File: src/rtl/traffic_pkg.sv
// Shared definitions for the traffic light safety monitor: lamp encodings,
// fault codes and the encoding legality helper.
package traffic_pkg;

   localparam logic [2:0] RED = 3'b100;
   localparam logic [2:0] YEL = 3'b010;
   localparam logic [2:0] GRN = 3'b001;

   typedef enum logic [2:0] {
      FC_NONE      = 3'd0,
      FC_CONFLICT  = 3'd1,
      FC_ILLEGAL   = 3'd2,
      FC_BAD_SEQ   = 3'd3,
      FC_SHORT_YEL = 3'd4,
      FC_FM_OVR    = 3'd5
   } fault_code_e;

   function automatic logic is_legal_light(input logic [2:0] light);
      return (light == RED) || (light == YEL) || (light == GRN);
   endfunction

endpackage

File: src/rtl/road_seq_checker.sv
// Per-road checker: flags illegal encodings, illegal colour transitions and
// yellows that end before MIN_YELLOW cycles. Holds the road's yellow counter.
module road_seq_checker
   import traffic_pkg::*;
#(
   parameter int MIN_YELLOW = 3,
   parameter int CNT_W      = 8
) (
   input  logic       clk,
   input  logic       reset,
   input  logic [2:0] cur,
   input  logic [2:0] prev,
   input  logic       en,
   input  logic       clr,
   output logic       illegal,
   output logic       bad_seq,
   output logic       short_yel
);

   logic [CNT_W-1:0] yel_cnt;
   logic             seq_ok;

   // Legal transitions: stay on a colour, or advance R->G->Y->R.
   always_comb begin
      seq_ok = 1'b0;
      case ({prev, cur})
         {RED, RED}, {RED, GRN}, {GRN, GRN},
         {GRN, YEL}, {YEL, YEL}, {YEL, RED}: seq_ok = 1'b1;
         default:                            seq_ok = 1'b0;
      endcase
   end

   // Violation flags are raw; the top gates them with the fault state.
   always_comb begin
      illegal   = !is_legal_light(cur);
      bad_seq   = !illegal && !seq_ok;
      short_yel = (prev == YEL) && (cur == RED) && (yel_cnt < CNT_W'(MIN_YELLOW));
   end

   // Saturating count of consecutive yellow samples; frozen while disabled.
   always_ff @(posedge clk) begin
      if (reset) begin
         yel_cnt <= '0;
      end else if (clr) begin
         yel_cnt <= '0;
      end else if (en) begin
         if (cur == YEL) begin
            if (yel_cnt != '1) yel_cnt <= yel_cnt + CNT_W'(1);
         end else begin
            yel_cnt <= '0;
         end
      end
   end

endmodule

File: src/rtl/traffic_light_monitor.sv
// Safety monitor between the traffic light controller and the lamp drivers.
// Latches the first fault with a code and forces a fail-safe red on both
// roads while the fault is held. Optional macro FLASH_OUT_EN makes the
// fail-safe red flash with a half-period of FLASH_HALF cycles.
module traffic_light_monitor
   import traffic_pkg::*;
#(
   parameter int MIN_YELLOW   = 3,
   parameter int FM_GREEN_MAX = 32,
   parameter int FLASH_HALF   = 4,
   parameter int CNT_W        = 8
) (
   input  logic       clk,
   input  logic       reset,
   input  logic [2:0] light_HW,
   input  logic [2:0] light_FM,
   input  logic       fault_clear,
   output logic       fault,
   output logic [2:0] fault_code,
   output logic [2:0] safe_HW,
   output logic [2:0] safe_FM
);

   if ((FM_GREEN_MAX + 1) > (2**CNT_W - 1) || MIN_YELLOW > (2**CNT_W - 1) ||
       FLASH_HALF < 1 || (2 * FLASH_HALF) > 2**CNT_W) begin : g_cfg_check
      $error("traffic_light_monitor: CNT_W too narrow for the configured limits");
   end

   logic [2:0]       prev_hw, prev_fm;
   logic [CNT_W-1:0] fm_grn_cnt;
   logic             fault_q, fault_nxt;
   fault_code_e      code_q, code_nxt;
   logic             check_en;
   logic             hw_illegal, hw_bad_seq, hw_short_yel;
   logic             fm_illegal, fm_bad_seq, fm_short_yel;
   logic             conflict, fm_overrun;

   assign check_en = !fault_q;

   road_seq_checker #(.MIN_YELLOW(MIN_YELLOW), .CNT_W(CNT_W)) u_hw_chk (
      .clk       (clk),
      .reset     (reset),
      .cur       (light_HW),
      .prev      (prev_hw),
      .en        (check_en),
      .clr       (fault_clear),
      .illegal   (hw_illegal),
      .bad_seq   (hw_bad_seq),
      .short_yel (hw_short_yel)
   );

   road_seq_checker #(.MIN_YELLOW(MIN_YELLOW), .CNT_W(CNT_W)) u_fm_chk (
      .clk       (clk),
      .reset     (reset),
      .cur       (light_FM),
      .prev      (prev_fm),
      .en        (check_en),
      .clr       (fault_clear),
      .illegal   (fm_illegal),
      .bad_seq   (fm_bad_seq),
      .short_yel (fm_short_yel)
   );

   // Conflict is only judged between two legal encodings; overrun fires on
   // the green sample that would push the count past FM_GREEN_MAX.
   always_comb begin
      conflict   = !hw_illegal && !fm_illegal && (light_HW != RED) && (light_FM != RED);
      fm_overrun = (light_FM == GRN) && (fm_grn_cnt >= CNT_W'(FM_GREEN_MAX));
   end

   // Priority encode this cycle's violations; clear wins over any violation.
   always_comb begin
      code_nxt = FC_NONE;
      if (conflict)                          code_nxt = FC_CONFLICT;
      else if (hw_illegal || fm_illegal)     code_nxt = FC_ILLEGAL;
      else if (hw_bad_seq || fm_bad_seq)     code_nxt = FC_BAD_SEQ;
      else if (hw_short_yel || fm_short_yel) code_nxt = FC_SHORT_YEL;
      else if (fm_overrun)                   code_nxt = FC_FM_OVR;

      if (fault_clear)  fault_nxt = 1'b0;
      else if (fault_q) fault_nxt = 1'b1;
      else              fault_nxt = (code_nxt != FC_NONE);
   end

   // Sticky fault flag and first-fault code.
   always_ff @(posedge clk) begin
      if (reset) begin
         fault_q <= 1'b0;
         code_q  <= FC_NONE;
      end else begin
         fault_q <= fault_nxt;
         if (fault_clear)                          code_q <= FC_NONE;
         else if (!fault_q && code_nxt != FC_NONE) code_q <= code_nxt;
      end
   end

   // Previous-sample registers and FM green counter; held while faulted.
   always_ff @(posedge clk) begin
      if (reset) begin
         prev_hw    <= RED;
         prev_fm    <= RED;
         fm_grn_cnt <= '0;
      end else if (fault_clear) begin
         prev_hw    <= light_HW;
         prev_fm    <= light_FM;
         fm_grn_cnt <= '0;
      end else if (check_en) begin
         prev_hw <= light_HW;
         prev_fm <= light_FM;
         if (light_FM == GRN) begin
            if (fm_grn_cnt != '1) fm_grn_cnt <= fm_grn_cnt + CNT_W'(1);
         end else begin
            fm_grn_cnt <= '0;
         end
      end
   end

`ifdef FLASH_OUT_EN
   logic [CNT_W-1:0] flash_cnt, flash_nxt;

   // Flash phase counts cycles since the fault rose, wrapping every full period.
   always_comb begin
      flash_nxt = '0;
      if (fault_nxt && fault_q) begin
         flash_nxt = (flash_cnt == CNT_W'(2 * FLASH_HALF - 1)) ? '0 : flash_cnt + CNT_W'(1);
      end
   end

   // Lamp drive: registered pass-through, or flashing red while faulted.
   always_ff @(posedge clk) begin
      if (reset) begin
         flash_cnt <= '0;
         safe_HW   <= RED;
         safe_FM   <= RED;
      end else begin
         flash_cnt <= flash_nxt;
         if (fault_nxt) begin
            safe_HW <= (flash_nxt < CNT_W'(FLASH_HALF)) ? RED : 3'b000;
            safe_FM <= (flash_nxt < CNT_W'(FLASH_HALF)) ? RED : 3'b000;
         end else begin
            safe_HW <= light_HW;
            safe_FM <= light_FM;
         end
      end
   end
`else
   // Lamp drive: registered pass-through, or steady red while faulted.
   always_ff @(posedge clk) begin
      if (reset) begin
         safe_HW <= RED;
         safe_FM <= RED;
      end else if (fault_nxt) begin
         safe_HW <= RED;
         safe_FM <= RED;
      end else begin
         safe_HW <= light_HW;
         safe_FM <= light_FM;
      end
   end
`endif

   assign fault      = fault_q;
   assign fault_code = code_q;

endmodule

File: config.mk
export PLATFORM = asap7
export DESIGN_NAME = traffic_light_monitor
export DESIGN_NICKNAME = d
export VERILOG_FILES = /design/src/rtl/traffic_pkg.sv /design/src/rtl/road_seq_checker.sv /design/src/rtl/traffic_light_monitor.sv
export SDC_FILE = /design/constraint.sdc
export NUM_CORES = 1
export LEC_CHECK = 0
export BUFFER_PORTS_ARGS = -buffer_cell BUFx4_ASAP7_75t_R
export CORE_MARGIN = 2
export CORE_UTILIZATION = 45
export CORNER = TC
export DETAILED_ROUTE_END_ITERATION = 16
export GPL_TIMING_DRIVEN = 0
export PLACE_DENSITY_LB_ADDON = 0.25
export SLEW_MARGIN = 0
export SYNTH_ARGS = -nofsm -noshare
export SYNTH_HDL_FRONTEND = slang
export SYNTH_HIERARCHICAL = 1
export SYNTH_MINIMUM_KEEP_SIZE = 0
export SYNTH_SLANG_ARGS = --single-unit
export TNS_END_PERCENT = 50
File: constraint.sdc
# times in ps, capacitances in fF
create_clock -name clk -period 400 [get_ports clk]
set_input_delay 20 -clock clk [delete_from_list [all_inputs] [get_ports clk]]
set_output_delay 20 -clock clk [all_outputs]
set_load 2 [all_outputs]
==> flow_summary.yaml, run 1 <==
outcome:
  status: "finished clean"
pwr:
  power.switching_mw: 0.0634
  comb_power_share_pct: 16.3
  worst_ir_drop_vdd_mv: 1.74
  power_per_cell_area_nw_per_um2: 5620
  power.internal_mw: 0.157
  seqPwrFrac_pct: 55.4
  clkPwrFrac_pct: 28.3
  leakagePower_nw: 33.2
  swShare_pct: 28.8
die:
  die_area_um2: 162
  ios: 19
  die_height_um: 12.7
  start_util_pct: 47.5
  rows: 31
  die_w_um: 12.7
  coreArea_um2: 72.3
detailed_routing:
  drtIter0Drc: 59
  viasPerCell: 6.65
  wl_per_cell_um: 1.61
  route.detailed.drc: 0
  ant_nets: 0
  drt-pass1-iter-count: 3
  via_count: 2622
  drt_wl_total_um: 635
grt:
  overflow: 0
  grt_usage_pct: 4.85
  first_global_vias: 2398
  grt_pass1_wl_um: 1070
  grt_max_degree: 15
synth:
  synthDistinctLibCells: 27
  synth_area_leaders: "DFFHQNx1 34%, INVx1 7.0%, NOR2x1 5.4%"
  synthArstFlopShare_pct: 0
  synth.largest_area_cell: "DFFHQNx1"
  yosysMostFrequentCell: "INVx1"
  yosysSeqAreaShare_pct: 34.0
  synth_nets: 308
  yosys_warnings: 34
  synth_top_area_share_pct: 34.0
  synth_cells: 299
  synth_ff_type: "DFFHQNx1"
  netlist_area_um2: 34.3
  synthTopCellsByCount: "55 x INVx1, 40 x DFFHQNx1, 21 x NOR2x1, 21 x OR3x1, 19 x NAND2x1"
  ys_seq_elements: 40
  avgSynthCellArea_um2: 0.115
setup_path:
  cp.required_ps: 444
  r2r-end: "safe_HW[2]"
  r2r_cells: 10
  rr_startpoint: "prev_hw[2]"
  cp-startpoint: "prev_hw[2]"
  cp-endpoint: "safe_HW[2]"
  start_kind: "flop"
  critical_path_class: "reg -> reg"
  cp-end-kind: "flop"
  crit_fanout: 6
  cp_data_arrival_time_ps: 369
  rrSetupSlack_ps: 74
timing:
  setup_viol: 0
  final_max_slew_viol_count: 0
  holdWs_ps: 3.99
  fmaxAchievable_ghz: 3.07
  rsz0062_at_grt: "false"
  fin_crit_ps: 326
  tightest_slew_ps: 101
  slew_headroom_pct: 68.4
  hold_viol: 0
  final.setup.tns_ps: 0
  finClkSkew_ps: 6.22
  period_share_pct: 81.4
layout:
  synthToLayoutAreaGrowth_pct: 14.0
  seqCellArea_um2: 11.7
  n_antenna_cell: 0
  finish.instance_area_um2: 39.1
  nets: 340
  multi_input_area_um2: 19.7
  num-fill-cells: 404
  drive_gt1_share_pct: 28.6
hold_path:
  hp-class: "in -> reg"
clock_tree:
  clock_latency_ps: 56
  cts_buffers: 5
  cts.clk_slew.worst_paths_ps: 39
  post-cts-setup-buffers: 0
  ctsResizeCount: 0
  cts_hold_buf: 7
  clock-sinks: 40
  cts.path.max_buffers: 2
  htree_levels: 2
  cts_tree: "built"
  cts_root_buf: "BUFx2"
job:
  max-cap-violations: 0
placement:
  postPlaceCellArea_um2: 38.0
  dpl.hpwl_um: 468
  gp_congestion: 0.565
  port_buffers: 18
-- how the worst min path moves through the flow --
stage | from | endpoint | slack, ps | cells past startpoint
final | fault_clear | u_hw_chk/yel_cnt[1] | 4 | 3
after global routing | light_HW[1] | safe_HW[1] | 1 | 3
after CTS | fault_clear | u_fm_chk/yel_cnt[3] | 2 | 3
after floorplan | light_HW[2] | safe_HW[2] | 23 | 2
after global placement | fm_grn_cnt[4] | fm_grn_cnt[4] | 53 | 1
after detailed placement | fm_grn_cnt[4] | fm_grn_cnt[4] | 54 | 1
-- layout make-up --
class	instances	area share, %
Buffer	7	1.30
Tap cell	62	4.62
Clock inverter	2	0.447
Sequential cell	40	29.8
Inverter	56	6.30
Clock buffer	6	1.23
Timing Repair Buffer	25	6.00
Multi-Input combinational cell	196	50.3
-- per-stage QoR --
step                util, %  instances  power, mW  setup slack (ps)
floorplan                 -        299      0.153              96.1
global placement       52.5        379      0.162              74.9
detailed placement     52.5        379      0.162              74.1
CTS                    54.1        394      0.221              71.0
global route           54.1        394      0.226              60.7
finish                 54.1        394      0.220              74.4
-- flip-flops by register name, indices dropped and copies added (netlist names) --
register / flops
safe_HW: 3
fault: 1
safe_FM: 3
fault_code: 3
u_fm_chk/yel_cnt: 8
u_hw_chk/yel_cnt: 8
fm_grn_cnt: 8
prev_fm: 3
prev_hw: 3
-- placed cells by master, fill, tap and decap left out, types with 13 or more instances in the layout --
cell type	netlist	layout
NAND2x1	19	19
OR3x1	21	21
AND2x2	13	13
BUFx2	7	19
INVx1	55	55
OA211x2	15	15
BUFx4	0	18
NOR2x1	21	21
OAI21x1	14	14
OR2x2	16	16
OR4x1	13	13
DFFHQNx1	40	40
-- critical path, cell delays in order (launching register included) --
cell      delay [ps]
DFFHQNx1          64
INVx1             14
INVx1             12
AND3x1            30
AND4x1            35
AND4x1            39
NOR2x1            15
OA31x2            32
AND4x1            25
OA21x2            34
NAND2x1           14
-- power by group through the flow --
stage          clock network, mW  logic [mW]  registers [mW]
2_1_floorplan                  0      0.0255           0.127
3_3_place_gp                   0      0.0346           0.127
3_5_place_dp                   0      0.0347           0.127
4_1_cts                   0.0629      0.0360           0.122
5_1_grt                   0.0664      0.0379           0.122
6_report                  0.0622      0.0359           0.122
-- kinds of logic after synthesis --
logic type             share of synthesized area [%]
flip-flops                                      34.0
XOR/XNOR                                       0.935
AND/OR/NAND/NOR                                 36.2
AO/OA/AOI/OAI                                   20.3
buffers and inverters                           8.67
-- per-layer routing --
layer | global-route usage (%) | routed length, um
M5 | 1.49 | 17
M6 | 0 | 0
M4 | 1.14 | 36
M7 | 0 | 0
M2 | 11.2 | 272
M3 | 9.64 | 308
Note: power is estimated with default switching activity, not from simulation.
==> inputs of run 2 (changes only) <==
--- a/config.mk
+++ b/config.mk
@@ -5,6 +5,7 @@
 export SDC_FILE = /design/constraint.sdc
 export NUM_CORES = 1
 export LEC_CHECK = 0
+export ABC_AREA = 1
 export BUFFER_PORTS_ARGS = -buffer_cell BUFx4_ASAP7_75t_R
 export CORE_MARGIN = 2
 export CORE_UTILIZATION = 45
==> constraint.sdc (replaced) <==
# times in ps, capacitances in fF
create_clock -name clk -period 311 [get_ports clk]
set_input_delay 15.55 -clock clk [delete_from_list [all_inputs] [get_ports clk]]
set_output_delay 15.55 -clock clk [all_outputs]
set_load 2 [all_outputs]
==> run 2 against run 1 <==
Against the previous run:
- clock power up 62%
- clock skew down 0.98 ps
- worst hold slack better by 3.6 ps
- critical endpoint is now fault_code[1]
- global-route usage down 0.11 points
- final cell count up 17%
- utilization down 0.44 points
- largest power group unchanged
- setup slack worse by 70 ps
- critical path type unchanged
- via count up 6.2%
==> flow_summary.yaml, run 2 <==
synth:
  synth_ff_type: "DFFHQNx1"
  synth_nets: 366
  synth.largest_area_cell: "DFFHQNx1"
  yosys_warnings: 34
  yosysMostFrequentCell: "INVx1"
  synth_cells: 357
  avgSynthCellArea_um2: 0.115
  synth_area_leaders: "DFFHQNx1 28%, NOR2x1 10%, NAND2x1 8.5%"
  netlist_area_um2: 41.1
  synthTopCellsByCount: "60 x INVx1, 47 x NOR2x1, 40 x DFFHQNx1, 40 x NAND2x1, 27 x AOI21x1"
  synth_top_area_share_pct: 28.3
  yosysSeqAreaShare_pct: 28.3
  synthDistinctLibCells: 33
  synthArstFlopShare_pct: 0
  ys_seq_elements: 40
setup_path:
  crit_fanout: 5
  start_kind: "flop"
  cp_cell_sequence: "NOR2x2 > INVx1 > AND5x1 > NOR2x1 > INVx1 > AOI21x1 > INVx2 > OAI21x1 > AND2x4 > NOR2x2"
  cp_slowest_cell: "DFFHQNx1"
  worst_path_largest_cell_delay_ps: 82
  cp.required_ps: 355
  critPathBufInv: 3
  cp-end-kind: "flop"
  cp_top_family: "simple AND/OR/NAND/NOR gates"
  critical_path_class: "reg -> reg"
  rrSetupSlack_ps: 4
  cp_data_arrival_time_ps: 351
die:
  start_util_pct: 47.2
  die_height_um: 13.6
  ios: 19
  die_area_um2: 184
  die_w_um: 13.6
  rows: 34
  coreArea_um2: 87.2
grt:
  first_global_vias: 2709
  grt_pass1_wl_um: 1170
  overflow: 0
  grt_usage_pct: 4.73
  grt_max_degree: 13
timing:
  fmaxAchievable_ghz: 3.26
  setup_viol: 0
  slew_headroom_pct: 72.5
  rsz0062_at_grt: "true"
  finClkSkew_ps: 5.24
  tightest_slew_ps: 88.1
  holdWs_ps: 7.60
  final_max_slew_viol_count: 0
  fin_crit_ps: 307
  fin_ws_ps: 4.11
  period_share_pct: 98.7
  hold_viol: 0
pwr:
  power_per_cell_area_nw_per_um2: 6900
  worst_ir_drop_vdd_mv: 3.24
  leakagePower_nw: 38.7
layout:
  fin_cells: 462
  final_cell_mix: "57 x INVx1, 47 x NOR2x1, 40 x NAND2x1"
  nets: 402
  final_util_pct: 53.7
  synthToLayoutAreaGrowth_pct: 13.8
  largestRegisters: "fm_grn_cnt (8), u_fm_chk/yel_cnt (8), u_hw_chk/yel_cnt (8)"
  n_antenna_cell: 0
  final_common_cell: "INVx1"
  drive_gt1_share_pct: 26.9
detailed_routing:
  drtIter0Drc: 45
  via_count: 2785
  drt_wl_total_um: 683
  wl_per_cell_um: 1.48
  route.m3.wl_um: 326
  drt-pass1-iter-count: 4
  dr_wl_m4_um: 31
  viasPerCell: 6.03
  ant_nets: 0
  wl_m2_um: 301
  route.detailed.drc: 0
clock_tree:
  cts_root_buf: "BUFx2"
  clock-sinks: 40
  cts_buffers: 5
  cts_tree: "built"
  cts.clk_slew.worst_paths_ps: 38
  htree_levels: 2
  cts.path.max_buffers: 2
  clock_latency_ps: 55
placement:
  pre_cts_ws_ps: -26.1
  gp_congestion: 0.562
  dpl.hpwl_um: 540
  dp_cells: 443
  port_buffers: 18
hold_path:
  hp-class: "in -> reg"
outcome:
  status: "finished clean"
job:
  max-cap-violations: 0
## run 2: cell count changes in the layout (fill, tap and decap cells not counted), moves of 10 or more
cell,change
OA211x2,-15
NAND2x1,+21
OR3x1,-17
NOR2x2,+10
AOI21x1,+23
OR2x2,-14
OR4x1,-11
INVx2,+10
NOR2x1,+26
## run 2: final cells by class
type	count	area, um^2
fillers	478	40.4
multi-input cells	243	26.0
flip-flops and latches	40	11.7
inverters	71	3.37
repair buffers	29	2.67
well taps	68	1.98
clock buffers	8	0.889
plain buffers	3	0.292
## run 2: worst min-delay path: cells and delay by family
family | cells | cell delay, ps
buf+inv | 3 | 56
simple gates | 1 | 10
## run 2: power by group
group | internal [mW] | total [mW] | switching, mW
clock network | 0.0491 | 0.101 | 0.0520
registers | 0.155 | 0.157 | 0.00252
logic | 0.0249 | 0.0648 | 0.0399
## run 2: cells by family (layout without fill, tap and decap cells)
| group | after synthesis | count (layout) | share of synthesized area, % |
|---|---|---|---|
| simple gates | 160 | 160 | 39.9 |
| compound gates | 79 | 79 | 21.4 |
| buf+inv | 74 | 111 | 8.79 |
| flops | 40 | 40 | 28.3 |
| xor+xnor | 4 | 4 | 1.56 |
## run 2: per-stage QoR
stage                     TNS (ps)  total power [mW]  instance area, um^2
after floorplan                  0             0.212                 41.1
after global placement        -153             0.225                 45.0
after detailed placement      -174             0.226                 45.0
after CTS                        0             0.324                 46.7
after global routing         -33.1             0.333                 46.8
final                            0             0.323                 46.8
## run 2: final timing paths
path              endpoint  cells past startpoint                 from
max reg2reg  fault_code[1]                     10  u_hw_chk/yel_cnt[0]
min             safe_HW[1]                      4          light_HW[1]
min reg2reg  fm_grn_cnt[7]                      1        fm_grn_cnt[7]
max          fault_code[1]                     10  u_hw_chk/yel_cnt[0]
## run 2: layer usage
metal  track usage [%]  share of wire (%)
M2                10.9                 44
M3                9.46                 48
M4                1.20                4.5
M5                1.36                3.4
M6                   0                  0
M7                   0                  0
## run 2: what timing repair did
item | 4_1_cts | 5_1_grt
endpoints found under the hold margin | 7 | 1
hold buffers | 8 | 1
resized for setup | 6 | 1
setup buffers | 1 | 1
pin swaps | 2 | 9
setup endpoints to repair | 7 | 7
==> inputs of run 3 (changes only) <==
==> constraint.sdc (replaced) <==
# times in ps, capacitances in fF
create_clock -name clk -period 370 [get_ports clk]
set_input_delay 18.5 -clock clk [delete_from_list [all_inputs] [get_ports clk]]
set_output_delay 18.5 -clock clk [all_outputs]
set_load 2 [all_outputs]
==> run 3 against run 2 <==
Against the previous run:
- final cell count decreased by 0.43%
- routed wire length down 0.88%
- fmax is 5.3% lower
- sequential power down 16%
- highest routed layer unchanged
- non-clock buffer count is 2 lower
- worst hold slack better by 1.0 ps
- setup slack improved by 42 ps
- design area shrank 0.69%
- count of clock-buffer cells in the layout stayed put
- clock power down 16%
- clock skew down 0.059 ps
==> flow_summary.yaml, run 3 (synthesis results as in run 2) <==
pwr:
  power_per_cell_area_nw_per_um2: 5800
  power_mw: 0.270
  leakagePower_nw: 38.2
  worst_ir_drop_vdd_mv: 2.72
detailed_routing:
  drtIter0Drc: 44
  drt_wl_total_um: 677
  drt-pass1-iter-count: 2
  wl_per_cell_um: 1.47
  ant_nets: 0
  viasPerCell: 6.00
  route.detailed.drc: 0
  via_count: 2758
hold_path:
  hp-class: "in -> reg"
  hp-start: "reset"
timing:
  final_max_slew_viol_count: 0
  fin_crit_ps: 324
  setup_viol: 0
  fin_ws_ps: 45.9
  fmaxAchievable_ghz: 3.09
  hold_viol: 0
  final.setup.tns_ps: 0
  period_share_pct: 87.6
  holdWs_ps: 8.61
  finClkSkew_ps: 5.19
  tightest_slew_ps: 88.3
  slew_headroom_pct: 72.4
  rsz0062_at_grt: "false"
die:
  rows: 34
  die_height_um: 13.6
  ios: 19
  start_util_pct: 47.2
  coreArea_um2: 87.2
  die_w_um: 13.6
  die_area_um2: 184
layout:
  final_cell_mix: "60 x INVx1, 47 x NOR2x1, 40 x NAND2x1, 40 x DFFHQNx1, 27 x AOI21x1"
  n_antenna_cell: 0
  final_util_pct: 53.3
  drive_gt1_share_pct: 25.0
  fin_cells: 460
  synthToLayoutAreaGrowth_pct: 13.0
  nets: 400
  final_common_cell: "INVx1"
  num-fill-cells: 482
  largestRegisters: "fm_grn_cnt (8), u_fm_chk/yel_cnt (8), u_hw_chk/yel_cnt (8)"
  finish.instance_area_um2: 46.5
clock_tree:
  post-cts-setup-buffers: 0
  cts.path.max_buffers: 2
  cts_root_buf: "BUFx2"
  clock_latency_ps: 55
  htree_levels: 2
  cts_tree: "built"
  cts_buffers: 5
  clock-sinks: 40
  cts.clk_slew.worst_paths_ps: 39
setup_path:
  cp.required_ps: 411
  cp-startpoint: "prev_fm[0]"
  crit_fanout: 4
  cp_data_arrival_time_ps: 365
  critical_path_class: "reg -> reg"
  cp-end-kind: "flop"
  start_kind: "flop"
  rr_startpoint: "prev_fm[0]"
  rrSetupSlack_ps: 46
grt:
  grt_usage_pct: 4.70
  grt_max_degree: 13
  grt_pass1_wl_um: 1160
  first_global_vias: 2686
  overflow: 0
placement:
  port_buffers: 18
  pre_cts_ws_ps: 29.9
  dp_cells: 443
  postPlaceCellArea_um2: 45.0
  dpl.hpwl_um: 540
  gp_congestion: 0.562
outcome:
  status: "finished clean"
job:
  max-cap-violations: 0
[run 3: path summary, 6_finish.rpt]
check                  endpoint  cells past startpoint
setup / recovery  fault_code[0]                     12
hold / removal    fault_code[1]                      4
setup reg to reg  fault_code[0]                     12
hold reg to reg   fm_grn_cnt[7]                      1
[run 3: critical path, stage by stage, from the launching register on]
cell and delay, ps:
DFFHQNx1 58, INVx1 13, INVx1 18, AND4x1 45, NOR2x1 19, OAI22x1 16, NOR2x1 16, NOR2x1 17
AND2x2 29, OAI21x1 19, OAI21x1 30, NAND2x1 16, AOI21x1 13
[run 3: power by group]
| part | switching [mW] | total [mW] | internal [mW] |
|---|---|---|---|
| logic | 0.0330 | 0.0529 | 0.0198 |
| clock network | 0.0435 | 0.0847 | 0.0412 |
| registers | 0.00208 | 0.132 | 0.130 |
[run 3: per-layer routing]
layer	part of all wire, %	wire length [um]	vias up	track usage (%)
M1	-	-	1200	-
M2	44	298	1461	10.8
M3	48	328	77	9.48
M4	4.3	29	20	1.22
M5	3.1	21	0	1.27
M6	0	0	0	0
M7	0	0	-	0
[run 3: repair_timing]
| item | in CTS | in global routing |
|---|---|---|
| hold buffers | 8 | 1 |
| endpoints found under the hold margin | 6 | 1 |
| resized for setup | 0 | 0 |
[run 3: layout make-up]
cell class | count | area, um^2 | share of cell area (%)
inverter | 71 | 3.32 | 7.15
clock buffer | 8 | 0.889 | 1.91
buffer | 3 | 0.292 | 0.627
sequential | 40 | 11.7 | 25.1
tap | 68 | 1.98 | 4.26
multi-input combinational | 243 | 25.9 | 55.6
timing repair buffer | 27 | 2.49 | 5.36
